## src/rtl/dff_bank_arbiter.sv

```systemverilog
// Two-writer round-robin arbiter in front of one shared WIDTH-bit D-flip-flop register.
// Define ARB_FIXED_PRIO_EN to replace round-robin with fixed priority (writer 0 always wins).
module dff_bank_arbiter #(
    parameter int unsigned WIDTH = 8
) (
    input  logic             Clk,
    input  logic             Reset,
    input  logic [1:0]       Req,
    input  logic [WIDTH-1:0] D0,
    input  logic [WIDTH-1:0] D1,
    output logic [1:0]       Gnt,
    output logic [1:0]       Ack,
    output logic [WIDTH-1:0] Q,
    output logic             Busy,
    output logic [7:0]       LoadCnt
);

    typedef enum logic [1:0] {
        StIdle = 2'd0,
        StLoad = 2'd1,
        StAck  = 2'd2
    } state_e;

    state_e           r_state;
    state_e           w_state_next;
    logic             r_owner;
    logic             w_pick;
    logic [WIDTH-1:0] r_q;
    logic [7:0]       r_load_cnt;

`ifdef ARB_FIXED_PRIO_EN
    always_comb begin
        w_pick = ~Req[0];
    end
`else
    logic r_last;

    // On a conflict the writer that was not served last wins.
    always_comb begin
        w_pick = 1'b0;
        case (Req)
            2'b10:   w_pick = 1'b1;
            2'b11:   w_pick = ~r_last;
            default: w_pick = 1'b0;
        endcase
    end

    always_ff @(posedge Clk) begin
        if (Reset) begin
            r_last <= 1'b1;
        end else if (r_state == StLoad) begin
            r_last <= r_owner;
        end
    end
`endif

    always_ff @(posedge Clk) begin
        if (Reset) begin
            r_state <= StIdle;
        end else begin
            r_state <= w_state_next;
        end
    end

    always_comb begin
        w_state_next = r_state;
        case (r_state)
            StIdle:  w_state_next = (Req != 2'b00) ? StLoad : StIdle;
            StLoad:  w_state_next = StAck;
            StAck:   w_state_next = StIdle;
            default: w_state_next = StIdle;
        endcase
    end

    always_ff @(posedge Clk) begin
        if (Reset) begin
            r_owner    <= 1'b0;
            r_q        <= '0;
            r_load_cnt <= 8'd0;
        end else begin
            case (r_state)
                StIdle: begin
                    if (Req != 2'b00) begin
                        r_owner <= w_pick;
                    end
                end
                StLoad:  r_q <= r_owner ? D1 : D0;
                StAck:   r_load_cnt <= r_load_cnt + 8'd1;
                default: ;
            endcase
        end
    end

    always_comb begin
        Gnt = 2'b00;
        Ack = 2'b00;
        case (r_state)
            StLoad:  Gnt = r_owner ? 2'b10 : 2'b01;
            StAck:   Ack = r_owner ? 2'b10 : 2'b01;
            default: ;
        endcase
        Busy    = (r_state != StIdle);
        Q       = r_q;
        LoadCnt = r_load_cnt;
    end

endmodule
```

## config.mk

```make
export PLATFORM = ihp-sg13g2
export DESIGN_NAME = dff_bank_arbiter
export DESIGN_NICKNAME = d
export VERILOG_FILES = /design/src/rtl/dff_bank_arbiter.sv
export SDC_FILE = /design/constraint.sdc
export NUM_CORES = 1
export LEC_CHECK = 0
export ABC_AREA = 1
export BUFFER_PORTS_ARGS = -buffer_cell sg13g2_buf_2
export CORE_AREA = 18 18 81 84
export DETAILED_ROUTE_END_ITERATION = 10
export DIE_AREA = 0 0 99 102
export GPL_TIMING_DRIVEN = 0
export PLACE_DENSITY = 0.76
export SYNTH_ARGS = -nofsm -noshare
export SYNTH_HDL_FRONTEND = slang
export SYNTH_SLANG_ARGS = --single-unit
```

## constraint.sdc

```tcl
create_clock -name Clk -period 2.1 [get_ports Clk]
set_input_delay 0.42 -clock Clk [delete_from_list [all_inputs] [get_ports Clk]]
set_output_delay 0.42 -clock Clk [all_outputs]
set_load 0.01 [all_outputs]
```

## ihp-sg13g2_excerpts/config.mk

```make
# From ihp-sg13g2/config.mk (excerpt)
# A value set with ?= is a default, which the design's own settings replace.
export DONT_USE_CELLS += \
sg13g2_lgcp_1 \
sg13g2_sighold \
sg13g2_slgcp_1 \
sg13g2_dfrbp_2
export CORE_MARGIN ?= 17.5
export PLACE_DENSITY ?= 0.65
export MIN_ROUTING_LAYER    ?= Metal2
export MAX_ROUTING_LAYER    ?= Metal5
```

## ihp-sg13g2_excerpts/tech.lef

```lef
# From ihp-sg13g2/lef/sg13g2_tech.lef (excerpt)
LAYER Metal2
  TYPE ROUTING ;
  DIRECTION VERTICAL ;
  PITCH 0.48 ;
  WIDTH 0.20 ;
END Metal2
LAYER Metal3
  TYPE ROUTING ;
  DIRECTION HORIZONTAL ;
  PITCH 0.42 ;
  WIDTH 0.20 ;
END Metal3
LAYER Metal4
  TYPE ROUTING ;
  DIRECTION VERTICAL ;
  PITCH 0.48 ;
  WIDTH 0.20 ;
END Metal4
LAYER Metal5
  TYPE ROUTING ;
  DIRECTION HORIZONTAL ;
  PITCH 0.42 ;
  WIDTH 0.20 ;
END Metal5
# From ihp-sg13g2/lef/sg13g2_stdcell.lef (excerpt)
SITE CoreSite
  CLASS CORE ;
  SIZE 0.48 BY 3.78 ;
END CoreSite
```

## ihp-sg13g2_excerpts/setRC.tcl

```tcl
# From ihp-sg13g2/setRC.tcl (excerpt)
# kohm/um and pF/um, for estimates until the routed wires are extracted.
set_layer_rc -layer Metal2 -resistance 2.53519E-03 -capacitance 1.69121E-04
set_layer_rc -layer Metal3 -resistance 1.54329E-03 -capacitance 1.82832E-04
set_layer_rc -layer Metal4 -resistance 6.31424E-04 -capacitance 1.66454E-04
set_layer_rc -layer Metal5 -resistance 6.84051E-04 -capacitance 8.57431E-05
set_wire_rc -signal -resistance 2.07259E-03 -capacitance 1.73072E-04
set_wire_rc -clock -resistance 2.48603E-03 -capacitance 1.44812E-04
```

## ihp-sg13g2_excerpts/cells.lib

```liberty
/* An excerpt, not the whole library; the values are those that the flow read. It holds, for a
   selection of cell families, the type with the most instances after synthesis of the first run.
   Some cells of the worst setup path after synthesis of the first run are included. Delay tables
   are given for some arcs of that path, cut to the rows and columns near its slews and loads.
   Further tables are examples, with their first few index points only. Other cells, attributes and
   tables are omitted. */
/* ihp-sg13g2/lib/sg13g2_stdcell_typ_1p20V_25C.lib */
library (sg13g2_stdcell_typ_1p20V_25C) {
  delay_model : table_lookup;
  capacitive_load_unit (1,pf);
  leakage_power_unit : "1pW";
  time_unit : "1ns";
  voltage_unit : "1V";
  input_threshold_pct_fall : 50;
  input_threshold_pct_rise : 50;
  nom_temperature : 25;
  nom_voltage : 1.2;
  output_threshold_pct_fall : 50;
  output_threshold_pct_rise : 50;
  slew_lower_threshold_pct_fall : 20;
  slew_lower_threshold_pct_rise : 20;
  slew_upper_threshold_pct_fall : 80;
  slew_upper_threshold_pct_rise : 80;
  operating_conditions (sg13g2_stdcell_typ_1p20V_25C) {
    process : 1;
    temperature : 25;
    voltage : 1.2;
  }
  power_lut_template (POWER_7x7ds1) {
    variable_1 : input_transition_time;
    variable_2 : total_output_net_capacitance;
  }
  lu_table_template (TIMING_DELAY_7x7ds1) {
    variable_1 : input_net_transition;
    variable_2 : total_output_net_capacitance;
  }
  power_lut_template (passive_POWER_7x1ds1) {
    variable_1 : input_transition_time;
  }
  cell (sg13g2_a21oi_1) {
    area : 9.072;
    cell_leakage_power : 114.477;
    pin (Y) {
      direction : "output";
      function : "!((A1*A2)+B1)";
      max_capacitance : 0.3;
    }
    pin (A1) {
      direction : "input";
      capacitance : 0.00301392;
    }
    pin (A2) {
      direction : "input";
      capacitance : 0.00304949;
    }
    pin (B1) {
      direction : "input";
      capacitance : 0.00287829;
    }
  }
  cell (sg13g2_dfrbpq_1) {
    area : 48.9888;
    cell_leakage_power : 510.516;
    pin (Q) {
      direction : "output";
      function : "IQ";
      max_capacitance : 0.3;
      timing () {
        related_pin : "CLK";
        timing_sense : non_unate;
        timing_type : rising_edge;
        cell_rise (TIMING_DELAY_7x7ds1) {
          index_1 ("0.0186, 0.0966");
          index_2 ("0.001, 0.0234, 0.039");
          values ( \
            "0.156312, 0.221556, 0.264872", \
            "0.193883, 0.259702, 0.303134" \
          );
        }
      }
    }
    pin (CLK) {
      direction : "input";
      capacitance : 0.00276968;
      internal_power () {
        rise_power (passive_POWER_7x1ds1) {
          index_1 ("0.0186, 0.0966, 0.174");
          values ( \
            "0.0110468, 0.0106605, 0.0106869" \
          );
        }
      }
    }
    pin (D) {
      direction : "input";
      capacitance : 0.00141962;
    }
    pin (RESET_B) {
      direction : "input";
      capacitance : 0.00508666;
    }
    ff (IQ,IQN) {
      clear : "RESET_B'";
      clocked_on : "CLK";
      next_state : "D";
    }
  }
  cell (sg13g2_inv_1) {
    area : 5.4432;
    cell_leakage_power : 63.0032;
    pin (Y) {
      direction : "output";
      function : "!(A)";
      max_capacitance : 0.3;
    }
    pin (A) {
      direction : "input";
      capacitance : 0.00286745;
    }
  }
  cell (sg13g2_nand2_1) {
    area : 7.2576;
    cell_leakage_power : 81.2456;
    pin (Y) {
      direction : "output";
      function : "!(A*B)";
      max_capacitance : 0.3;
    }
    pin (A) {
      direction : "input";
      capacitance : 0.00288593;
    }
    pin (B) {
      direction : "input";
      capacitance : 0.00297812;
    }
  }
  cell (sg13g2_nand2_2) {
    area : 10.8864;
    pin (Y) {
      direction : "output";
      function : "!(A*B)";
      max_capacitance : 0.6;
      timing () {
        related_pin : "B";
        timing_sense : negative_unate;
        timing_type : combinational;
        cell_fall (TIMING_DELAY_7x7ds1) {
          index_1 ("0.0186, 0.0966, 0.174");
          index_2 ("0.001, 0.0468");
          values ( \
            "0.0335398, 0.133185", \
            "0.0573555, 0.170153", \
            "0.0707263, 0.201703" \
          );
        }
      }
    }
    pin (A) {
      direction : "input";
      capacitance : 0.00559162;
    }
    pin (B) {
      direction : "input";
      capacitance : 0.00571313;
    }
  }
  cell (sg13g2_nor2_1) {
    area : 7.2576;
    cell_leakage_power : 82.9235;
    pin (Y) {
      direction : "output";
      function : "!(A+B)";
      max_capacitance : 0.3;
      internal_power () {
        related_pin : "B";
        rise_power (POWER_7x7ds1) {
          index_1 ("0.0186, 0.0966");
          index_2 ("0.001, 0.0234");
          values ( \
            "0.00214703, 0.00254861", \
            "0.00206685, 0.00230515" \
          );
        }
      }
    }
    pin (A) {
      direction : "input";
      capacitance : 0.00304068;
    }
    pin (B) {
      direction : "input";
      capacitance : 0.00291906;
    }
  }
  cell (sg13g2_nor2_2) {
    area : 10.8864;
    pin (Y) {
      direction : "output";
      function : "!(A+B)";
      max_capacitance : 0.3;
      timing () {
        related_pin : "B";
        timing_sense : negative_unate;
        timing_type : combinational;
        cell_rise (TIMING_DELAY_7x7ds1) {
          index_1 ("0.0966, 0.174");
          index_2 ("0.001, 0.0234, 0.039, 0.0648");
          values ( \
            "0.0515849, 0.133242, 0.179925, 0.255235", \
            "0.062146, 0.161613, 0.212425, 0.289809" \
          );
        }
      }
    }
    pin (A) {
      direction : "input";
      capacitance : 0.00580332;
    }
    pin (B) {
      direction : "input";
      capacitance : 0.00560432;
    }
  }
}
```

; ---- Yosys cells after proc, flatten, opt, wreduce, memory -nomap -nowiden
; Cells that the tools add are included.
[word_totals]
register_bits = 20
latchBits = 0
mem_bits_rw = 0
mem_bits_ro = 0
out_inout_bits = 21
elab_cells = 22
n_memories = 0
[classes]
n_addsub = 1
multipliers = 0
div_mod_pow = 0
n_lt_le_gt_ge = 0
eq_ne = 4
shift = 0
muxes = 7
bitwise = 1
n_reduce_logical = 4
[op_table]
columns = cell, count
row1 = 8-bit by 1-bit adder with 8-bit output (second input constant), 1
row2 = 8-bit two-way mux, 1
row3 = 2-bit equality test (second input constant), 3
row4 = 2-bit two-way mux, 3
row5 = 2-bit case mux with 2 select lines, 1
row6 = 2-bit nonzero test, 2
row7 = 2-bit by 1-bit equality test with 1-bit output (second input constant), 1
row8 = 2-bit logical NOT, 1
row9 = 1-bit case mux with 2 select lines, 1
row10 = 2-bit AND reduction, 1
row11 = 1-bit two-way mux, 1
row12 = 1-bit NOT, 1

; ---- Depth between registers and ports, before layout
; Gate-level depths: netlist of the first run.
[depth]
word_depth = 3
depth_mapped = 8
depth_no_buf = 8

; ---- Least setup slack after synthesis of the first run
; No wires, ideal clock.
[synth_timing]
path_kind = flip-flop to output port
from = register r_state[0]
to = output port Gnt[1]
arrival_time_ns = 0.515
required_time_ns = 1.680
path_slack_ns = 1.165
stages_incl_launch_ff = 3
path_buffers = 0
cell_sequence = dfrbpq_1 > nand2_2 > nor2_2
[synth_between]
elab_chain_len = 2
[synth_rtl]
columns = element, line
row1 = "start, declared", 24  ; state_e r_state;
row2 = "start signal, assigned", 59  ; r_state <= StIdle;
row3 = "start signal, assigned", 61  ; r_state <= w_state_next;
row4 = 2-bit by 1-bit equality test with 1-bit output, 97  ; case (r_state)
row5 = 2-bit two-way mux, 97
row6 = "end, declared", 11  ; output logic [1:0] Gnt,
; No other way between the ends.

; ---- Worst setup path in the final report of the first run
; Ends and elaborated chain as after synthesis.

; ---- Cells and area after synthesis of the first run, for the excerpt's cell types
[synth_cells_by_type]
columns = cell_type, count, total_area_um2
row1 = dfrbpq_1, 20, 979.8
row2 = nor2_1, 14, 101.6
row3 = nand2_1, 11, 79.8
row4 = inv_1, 8, 43.5
row5 = a21oi_1, 7, 63.5
row6 = nand2_2, 3, 32.7
row7 = nor2_2, 3, 32.7
row8 = types not in the excerpt (11), 33, 337.3
row9 = all cells, 99, 1670.9

; ---- Worst setup path after synthesis of the first run, arc by arc
; No wires, ideal clock.
[synth_launch]
path_kind = flip-flop to output port
launch_clk_at_ns = 0.0000
[synth_arcs]
columns = cell_type, pins, edges, in_slew_ns, fanout, output_load_pF, cell_delay_ns
row1 = dfrbpq_1, CLK -> Q, rise -> rise, 0.0000, 3, 0.0204, 0.2037
row2 = nand2_2, B -> Y, rise -> fall, 0.0916, 9, 0.0318, 0.1310
row3 = nor2_2, B -> Y, fall -> rise, 0.1080, 10, 0.0376, 0.1805
[synth_capture]
arrival_time_ns = 0.5152
required_time_ns = 1.6800
path_slack_ns = 1.1648

==> qor.yml, run 1 <==
vias: 830
worstPathMaxFanout: 8
cp.arrival_ns: 1.09
p_per_area_nw_per_um2: 327
ios: 41
chipHeight_um: 102
holdPathEnd: "LoadCnt[0]"
startpoint_type: "flip-flop"
setup_tns_ns: 0
syn_avg_cell_area_sq_um: 16.9
gp_congestion: 0.466
required_ns: 1.68
finalNonFillerCells: 167
min_path_type: "reg2reg"
drc: 0
hold_path_depth: 2
holdWs_ns: 0.320
dieArea_sq_um: 10100
antenna_found_initial: 0
grt_pass1_wl_mm: 5.53
ant_nets: 0
drt_iter0_drc: 30
post-route-period-util_pct: 72.1
synthCells: 99
worst_slew_pin_slew_ns: 0.169
ys_seq_elements: 20
die_w_um: 99
drv_cap: 0
initial_core_util_pct: 41.7
yosysWarnings: 1
hold_viol: 0
slew_violations: 0
routedWlPerCell_um: 21.2
cts_setup_buffers: 0
synth.distinct_cells: 18
cts_tree: "done"
yosysTopAreaCell: "dfrbpq_1"
rsz0062_at_grt: "false"
rr_endpoint: "Q[7]"
rr_startpoint: "r_state[1]"
cts-root-buf: "buf_2"
area_growth_pct: 34.3
holdCritStartpoint: "LoadCnt[0]"
drv_fanout: 0
port_buffers: 39
drt-pass1-iter-count: 4
finClkSkew_ns: 0.00523
numCtsBuffers: 5
avgViaCountPerCell: 4.97
wirelength_metal2_mm: 2.28
h-tree-depth: 2
overflow: 0
dp.cells: 162
grt_pass1_vias: 865
cts_buffer_depth: 2
wl_metal4_um: 76
taps: 0
wl_metal3_mm: 1.19
fp.coreArea_sq_um: 4010
setup_viol: 0
final_nets: 189
yosysSeqAreaShare_pct: 58.6
outcome: "completed"
track_usage_pct: 5.25
fin_crit_ns: 1.51
synth_top_area_share_pct: 58.6
diodes: 0
slew_headroom_pct: 93.2
worstRegToRegCells: 7
drive_above_1_share_pct: 32.3
vdd_drop_max_v: 0.00596
num_rows: 17
hpwl_mm: 3.03
path_clk_slew_ns: 0.05
cts_hold_buf: 0
cts_resized: 0
synth.area.top_cells: "dfrbpq_1 59%, nor2_1 6.1%, nand2_1 4.8%"
drt-total-wl_mm: 3.55
clock_latency_ns: 0.19
worstSetupPathType: "reg2out"
r2r_setup_slack_ns: 1.01
fmax_mhz: 661
grt_max_degree: 9
end_kind: "output pin"
cts.sinks: 20
syn_area_sq_um: 1670
leakage_nw: 118
-- report_power, final --
part | internal, mW | switching (mW)
Clock | 0.0474 | 0.0767
Sequential | 0.533 | 0.00737
Combinational | 0.0318 | 0.0387
Total | 0.612 | 0.123
-- state kept, by name, summed over array words and instances, names as in the netlist --
register / cells
LoadCnt: 8
Q: 8
r_last: 1
r_owner: 1
r_state: 2
-- metal layers --
| layer | track usage [%] | share of wire (%) |
|---|---|---|
| Metal5 | 0 | 0 |
| Metal4 | 0 | 2.1 |
| Metal3 | 6.43 | 34 |
| Metal2 | 15.5 | 64 |
-- Yosys cell counts, drive strengths merged --
| cell | number |
|---|---|
| dfrbpq | 20 |
| nand2 | 14 |
| a221oi | 4 |
| nand3 | 3 |
| a21oi | 7 |
| nand2b | 1 |
| buf | 2 |
| o21ai | 2 |
| nor2b | 9 |
| inv | 9 |
| nor3 | 6 |
| nor2 | 17 |
| tiehi | 1 |
| a22oi | 4 |
-- kinds of logic after synthesis --
kind of cell,synth area share [%]
AOI/OAI and AO/OA,11.0
DFF,58.6
other,0.434
buffers and inverters,4.13
and+or+nand+nor,25.8
-- critical path: stages, from the launching register on --
cell and delay, ns:
dfrbpq_1 0.24, nand2_2 0.08, buf_1 0.16, nor2_2 0.12
buf_1 0.18, buf_2 0.13
-- cells in the final DEF (no fill, tap or decap) --
cell type / n
nor3_1: 6
tiehi: 20
a221oi_1: 4
buf_1: 7
a21oi_1: 7
nand2_1: 11
buf_2: 44
o21ai_1: 2
nand2_2: 3
nor2b_1: 7
nor2_2: 3
nor2b_2: 2
a22oi_1: 4
nand2b_2: 1
inv_4: 1
nand3_1: 3
nor2_1: 14
inv_1: 8
dfrbpq_1: 20
-- metrics by stage --
step | utilization (%) | power [mW] | setup WS (ns) | cell area (sq um)
3_3_place_gp | 53.9 | 0.614 | 0.933 | 2160
2_1_floorplan | - | 0.583 | 1.16 | 1810
6_report | 56.0 | 0.735 | 0.587 | 2240
4_1_cts | 56.0 | 0.739 | 0.547 | 2240
5_1_grt | 56.0 | 0.765 | 0.440 | 2240
3_5_place_dp | 54.8 | 0.619 | 0.772 | 2200
-- final cells by class --
class / instances / area [sq um]
fillers: 242 / 1770
flip-flops and latches: 20 / 980
multi-input cells: 67 / 615
repair buffers: 44 / 390
tie cells: 20 / 145
inverters: 9 / 54.4
clock buffers: 5 / 45.4
plain buffers: 2 / 14.5
-- how the worst max path moves through the flow --
| stage | start | endpoint | slack (ns) | cells past startpoint |
|---|---|---|---|---|
| 2_1_floorplan | r_state[0] | Gnt[1] | 1.16 | 2 |
| 3_3_place_gp | r_state[0] | Gnt[1] | 0.93 | 3 |
| 3_5_place_dp | r_state[0] | Gnt[1] | 0.77 | 5 |
| 4_1_cts | r_state[0] | Gnt[1] | 0.55 | 5 |
| 5_1_grt | r_state[1] | Gnt[1] | 0.44 | 6 |
| 6_report | r_state[0] | Gnt[1] | 0.59 | 5 |
No activity file was read; power rests on OpenSTA's default activity.
==> inputs of run 2 (changes only) <==
==> constraint.sdc (replaced) <==
create_clock -name Clk -period 1.4 [get_ports Clk]
set_input_delay 0.28 -clock Clk [delete_from_list [all_inputs] [get_ports Clk]]
set_output_delay 0.28 -clock Clk [all_outputs]
set_load 0.01 [all_outputs]
==> run 2 against run 1 <==
Net effect:
- combinational power grew 52%
- global-route usage is the same
- hold slack got worse by 0.089 ns
- power rose by 50%
==> qor.yml, run 2 (synthesis results as in run 1) <==
outcome: "completed"  # unchanged
diodes: 0  # unchanged
mostFrequentLayoutCells: "46 x buf_2, 20 x dfrbpq_1, 20 x tiehi, 14 x nor2_1, 11 x nand2_1"  # was 44 x buf_2, 20 x dfrbpq_1, 20 x tiehi, 14 x nor2_1, 11 x nand2_1
setup_viol: 0  # unchanged
layout_commonest_cell: "buf_2"  # unchanged
vias: 835  # was 830
post-route-period-util_pct: 91.3
rr_endpoint: "LoadCnt[7]"  # was Q[7]
worst_slew_pin_slew_ns: 0.161  # was 0.169 ns
crit_slowest_cell: "dfrbpq_1"  # unchanged
grt_max_degree: 9  # unchanged
critPathBufInv: 3  # unchanged
slew_violations: 0  # unchanged
wirelength_metal2_mm: 2.35  # was 2.28 mm
final_core_util_pct: 56.1  # was 56.0%
leakage_nw: 118  # about the same
final_nets: 189  # unchanged
area_growth_pct: 34.5  # was 34.3%
h-tree-depth: 2  # unchanged
worstSetupPathType: "reg2out"  # unchanged
drive_above_1_share_pct: 33.5  # was 32.3%
wl_metal3_mm: 1.19  # about the same
drv_cap: 0  # unchanged
clock_latency_ns: 0.19  # about the same
antenna_found_initial: 0  # unchanged
drc: 0  # unchanged
cts_tree: "done"  # unchanged
num_rows: 17  # unchanged
fin_crit_ns: 1.28
drv_fanout: 0  # unchanged
cts-root-buf: "buf_2"  # unchanged
track_usage_pct: 5.25  # unchanged
die_w_um: 99  # unchanged
fillers: 240  # was 242
min_path_type: "in2reg"  # was reg2reg
taps: 0  # unchanged
drt_iter0_drc: 26  # was 30
required_ns: 1.12  # was 1.68 ns
startpoint_type: "flip-flop"  # unchanged
crit_chain: "nand2_2, buf_2, nor2_2, buf_2, buf_2"  # was nand2_2, buf_1, nor2_2, buf_1, buf_2
finClkSkew_ns: 0.00323  # was 0.00523 ns
fmax_mhz: 783
worstRegToRegCells: 8  # was 7
max_stage_delay_ns: 0.24  # about the same
setup_tns_ns: 0  # unchanged
cp-endpoint: "Gnt[1]"  # unchanged
end_kind: "output pin"  # unchanged
path_depth: 5  # unchanged
cp-startpoint: "r_state[0]"  # unchanged
drt-total-wl_mm: 3.58  # was 3.55 mm
r2r_setup_slack_ns: 0.35  # was 1.01 ns
path_clk_slew_ns: 0.06  # was 0.05 ns
rr_startpoint: "r_state[0]"  # was r_state[1]
vdd_drop_max_v: 0.00883  # was 0.00596 V
wl_metal4_um: 41  # was 76 um
overflow: 0  # unchanged
rsz0062_at_grt: "false"  # unchanged
port_buffers: 39  # unchanged
numCtsBuffers: 5  # unchanged
cts_setup_buffers: 0  # unchanged
hpwl_mm: 3.03  # unchanged
p_per_area_nw_per_um2: 490  # was 327 nW/um^2
cp.arrival_ns: 1.00  # was 1.09 ns
dieArea_sq_um: 10100  # unchanged
slew_headroom_pct: 93.6  # was 93.2%
cp_top_family: "buffers and inverters"  # unchanged
grt_pass1_vias: 865  # unchanged
avgViaCountPerCell: 5.00  # was 4.97
cts.sinks: 20  # unchanged
worstPathMaxFanout: 8  # unchanged
gp_congestion: 0.466  # unchanged
chipHeight_um: 102  # unchanged
grt_pass1_wl_mm: 5.53  # unchanged
routedWlPerCell_um: 21.4  # was 21.2 um
crit_path_frequent_cell: "buf_2"  # was buf_1
cts_buffer_depth: 2  # unchanged
initial_core_util_pct: 41.7  # unchanged
drt-pass1-iter-count: 4  # unchanged
fp.coreArea_sq_um: 4010  # unchanged
ant_nets: 0  # unchanged
ios: 41  # unchanged
hold_viol: 0  # unchanged
## run 2: worst min-delay path by stage
stage	cells after the start	endpoint	start
floorplan	2	r_last	r_last
global placement	2	LoadCnt[0]	LoadCnt[0]
detailed placement	2	LoadCnt[0]	LoadCnt[0]
CTS	2	LoadCnt[0]	Reset
global route	2	LoadCnt[0]	Reset
finish	2	LoadCnt[0]	Reset
## run 2: cell type report
cell class              count  area, sq um  share of cell area, %
flip-flops and latches     20          980                   43.6
clock buffers               5         45.4                   2.02
repair buffers             44          394                   17.5
inverters                   9         54.4                   2.42
multi-input cells          67          615                   27.4
plain buffers               2         14.5                  0.646
tie cells                  20          145                   6.46
## run 2: repair_timing
item | 4_1_cts | 5_1_grt
setup endpoints to repair | 1 | 1
cloned | 0 | 0
resized for setup | 1 | 1
pin swaps | 0 | 0
hold buffers | 0 | 0
## run 2: metal layers
| layer | part of all wire [%] | GRT usage, % |
|---|---|---|
| Metal5 | 0 | 0 |
| Metal4 | 1.1 | 0 |
| Metal2 | 66 | 15.5 |
| Metal3 | 33 | 6.43 |
## run 2: power by group
part	internal (mW)	total, mW	switching (mW)
sequential	0.799	0.810	0.0112
clock	0.0710	0.185	0.114
combinational	0.0485	0.107	0.0587
total	0.918	1.10	0.184
## run 2: stage by stage
stage                     area [sq um]  power [mW]  setup WS [ns]  cells  hold slack (ns)
after global routing              2250        1.15         0.0116    167            0.216
after detailed placement          2200       0.929          0.212    162            0.305
after floorplan                   1810       0.875          0.512    118            0.298
final                             2250        1.10          0.122    167            0.231
after global placement            2160       0.921          0.373    157            0.300
after CTS                         2250        1.11         0.0473    167            0.223
==> inputs of run 3 (changes only) <==
--- a/config.mk
+++ b/config.mk
@@ -5,13 +5,12 @@
 export SDC_FILE = /design/constraint.sdc
 export NUM_CORES = 1
 export LEC_CHECK = 0
-export ABC_AREA = 1
 export BUFFER_PORTS_ARGS = -buffer_cell sg13g2_buf_2
 export CORE_AREA = 18 18 81 84
 export DETAILED_ROUTE_END_ITERATION = 10
 export DIE_AREA = 0 0 99 102
 export GPL_TIMING_DRIVEN = 0
-export PLACE_DENSITY = 0.76
+export PLACE_DENSITY = 0.81
 export SYNTH_ARGS = -nofsm -noshare
 export SYNTH_HDL_FRONTEND = slang
 export SYNTH_SLANG_ARGS = --single-unit
==> run 3 against run 2 <==
Net effect:
- sequential share of layout area is 2.9 points lower
- sequential power is 1% higher
- final area is 7.1% higher
- hold slack better by 0.011 ns
- clock skew is 0.0036 ns higher
- critical path type unchanged
- critical endpoint unchanged
- largest cell class unchanged
- highest routed layer is now Metal3
==> qor.yml, run 3 <==
outcome: "completed"  # unchanged
synth_top_flop_cell: "dfrbpq_1"  # unchanged
num_rows: 17  # unchanged
min_path_type: "in2reg"  # unchanged
cts.sinks: 20  # unchanged
dieArea_sq_um: 10100  # unchanged
syn_area_sq_um: 1830  # was 1670 sq um
syn_avg_cell_area_sq_um: 17.6  # was 16.9 sq um
path_clk_slew_ns: 0.06  # about the same
synth_top_area_share_pct: 53.4  # was 58.6%
dpl_worst_slack_ns: 0.345  # was 0.212 ns
seq_area_sq_um: 980  # unchanged
end_kind: "output pin"  # unchanged
finClkSkew_ns: 0.00684  # was 0.00323 ns
vias: 859  # was 835
synth.area.top_cells: "dfrbpq_1 53%, nor2_1 10%, mux2_1 7.9%"  # was dfrbpq_1 59%, nor2_1 6.1%, nand2_1 4.8%
rr_startpoint: "r_owner"  # was r_state[0]
drt-total-wl_mm: 3.77  # was 3.58 mm
startpoint_type: "flip-flop"  # unchanged
rr_endpoint: "Q[6]"  # was LoadCnt[7]
drc: 0  # unchanged
grt_pass1_vias: 904  # was 865
fillers: 224  # was 240
holdCritStartpoint: "Reset"  # unchanged
grt_max_degree: 9  # unchanged
chipHeight_um: 102  # unchanged
drt_iter0_drc: 29  # was 26
avgViaCountPerCell: 4.99  # was 5.00
ios: 41  # unchanged
fin_ws_ns: 0.131  # was 0.122 ns
multi_input_area_sq_um: 786  # was 615 sq um
slew_headroom_pct: 91.6  # was 93.6%
ant_nets: 0  # unchanged
rsz0062_at_grt: "false"  # unchanged
taps: 0  # unchanged
drv_cap: 0  # unchanged
track_usage_pct: 5.23  # was 5.25%
crit_chain: "nor2b_2, buf_1, and2_1, buf_2"  # was nand2_2, buf_2, nor2_2, buf_2, buf_2
final_nets: 194  # was 189
hpwl_mm: 3.10  # was 3.03 mm
synthCells: 104  # was 99
cts_buffer_depth: 2  # unchanged
setup_tns_ns: 0  # unchanged
initial_core_util_pct: 45.7  # was 41.7%
mostFrequentLayoutCells: "45 x buf_2, 26 x nor2_1, 20 x dfrbpq_1, 20 x tiehi, 10 x nor3_1"  # was 46 x buf_2, 20 x dfrbpq_1, 20 x tiehi, 14 x nor2_1, 11 x nand2_1
hold_viol: 0  # unchanged
numCtsBuffers: 5  # unchanged
p_per_area_nw_per_um2: 477  # was 490 nW/um^2
post-route-period-util_pct: 90.6  # was 91.3%
drv_fanout: 0  # unchanged
h-tree-depth: 2  # unchanged
clock_latency_ns: 0.19  # about the same
setup_viol: 0  # unchanged
cp.arrival_ns: 0.99  # was 1.00 ns
drive_above_1_share_pct: 30.2  # was 33.5%
drt-pass1-iter-count: 4  # unchanged
fp.coreArea_sq_um: 4010  # unchanged
layout_commonest_cell: "buf_2"  # unchanged
vdd_drop_max_v: 0.00243  # was 0.00883 V
cts_setup_buffers: 0  # unchanged
synth.most_common_cell: "nor2_1"  # was dfrbpq_1
cts_tree: "done"  # unchanged
leakage_nw: 111  # was 118 nW
fin_crit_ns: 1.27  # was 1.28 ns
required_ns: 1.12  # about the same
routedWlPerCell_um: 21.9  # was 21.4 um
cts_resized: 0  # was 1
synth.distinct_cells: 24  # was 18
holdPathEnd: "Q[4]"  # was LoadCnt[0]
worstRegToRegCells: 5  # was 8
r2r_setup_slack_ns: 0.41  # was 0.35 ns
gp_congestion: 0.475  # was 0.466
area_growth_pct: 31.3  # was 34.5%
fmax_mhz: 788  # was 783 MHz
die_w_um: 99  # unchanged
ys_seq_elements: 20  # unchanged
overflow: 0  # unchanged
port_buffers: 39  # unchanged
worstSetupPathType: "reg2out"  # unchanged
worstPathMaxFanout: 8  # unchanged
yosysSeqAreaShare_pct: 53.4  # was 58.6%
grt_pass1_wl_mm: 5.73  # was 5.53 mm
worst_slew_pin_slew_ns: 0.211  # was 0.161 ns
cts_hold_buf: 0  # unchanged
max_stage_delay_ns: 0.24  # about the same
ys_top_cells_by_count: "26 x nor2_1, 20 x dfrbpq_1, 10 x nor3_1"  # was 20 x dfrbpq_1, 14 x nor2_1, 11 x nand2_1
crit_slowest_cell: "dfrbpq_1"  # unchanged
slew_violations: 0  # unchanged
antenna_found_initial: 0  # unchanged
yosysTopAreaCell: "dfrbpq_1"  # unchanged
cts-root-buf: "buf_2"  # unchanged
hold_path_depth: 2  # unchanged
diodes: 0  # unchanged
yosysWarnings: 1  # unchanged
==> run 3: changes by cell type after synthesis, sizes merged, moves of 4 or more <==
| cell | previous run | this run |
|---|---|---|
| nor3 | 6 | 10 |
| nor2 | 17 | 26 |
| inv | 9 | 3 |
| a22oi | 4 | 0 |
| nand2 | 14 | 2 |
| a221oi | 4 | 0 |
| nor2b | 9 | 3 |
| mux2 | 0 | 8 |
| xnor2 | 0 | 5 |
==> run 3: cells by family (layout without fill, tap and decap cells) <==
logic type | after synthesis | in the layout | synth area share (%)
other | 1 | 20 | 0.396
DFF | 20 | 20 | 53.4
buffers and inverters | 8 | 57 | 3.36
xor gates and xnor gates | 7 | 7 | 5.54
muxes | 8 | 8 | 7.91
AOI/OAI and AO/OA | 6 | 6 | 2.97
and+or+nand+nor | 54 | 54 | 26.4
==> run 3: metrics by stage <==
| stage | instance area, sq um | hold WS (ns) | util [%] | power [mW] | cells |
|---|---|---|---|---|---|
| after floorplan | 1970 | 0.309 | - | 0.907 | 123 |
| after global placement | 2330 | 0.301 | 58.0 | 0.959 | 162 |
| after detailed placement | 2360 | 0.307 | 58.9 | 0.970 | 167 |
| after CTS | 2410 | 0.238 | 60.0 | 1.15 | 172 |
| after global routing | 2410 | 0.231 | 60.0 | 1.19 | 172 |
| final | 2410 | 0.242 | 60.0 | 1.15 | 172 |
==> run 3: routing by layer <==
layer   vias to the layer above  wire [um]  track usage [%]  part of all wire [%]
Metal1                      475          -                -                     -
Metal2                      384       2140             13.7                    57
Metal3                        0       1630             7.80                    43
Metal4                        0          0                0                     0
Metal5                        -          0                0                     0
==> run 3: area by class of cell <==
type                       instances  area share [%]
sequential                        20            40.7
buffer                             5            1.88
tie                               20            6.03
timing repair buffer              44            16.2
multi-input combinational         75            32.6
inverter                           3           0.678
clock buffer                       5            1.88
==> run 3: power breakdown <==
part | internal (mW) | total (mW) | switching, mW
logic | 0.0697 | 0.138 | 0.0683
registers | 0.805 | 0.819 | 0.0143
clock network | 0.0713 | 0.191 | 0.120
==> run 3: worst max-delay path by stage <==
| stage | from | depth (start not counted) | end |
|---|---|---|---|
| 2_1_floorplan | LoadCnt[0] | 5 | LoadCnt[7] |
| 3_3_place_gp | r_state[0] | 3 | Gnt[1] |
| 3_5_place_dp | r_state[0] | 4 | Gnt[1] |
| 4_1_cts | r_state[0] | 4 | Gnt[1] |
| 5_1_grt | r_state[1] | 5 | Gnt[0] |
| 6_report | r_state[0] | 4 | Gnt[1] |
==> run 3: worst max-delay path: cells and delay by family, from the launching register on <==
family                 cells  cell delay, ns
flip-flops                 1            0.24
AND/OR/NAND/NOR            2            0.29
buffers and inverters      2            0.27
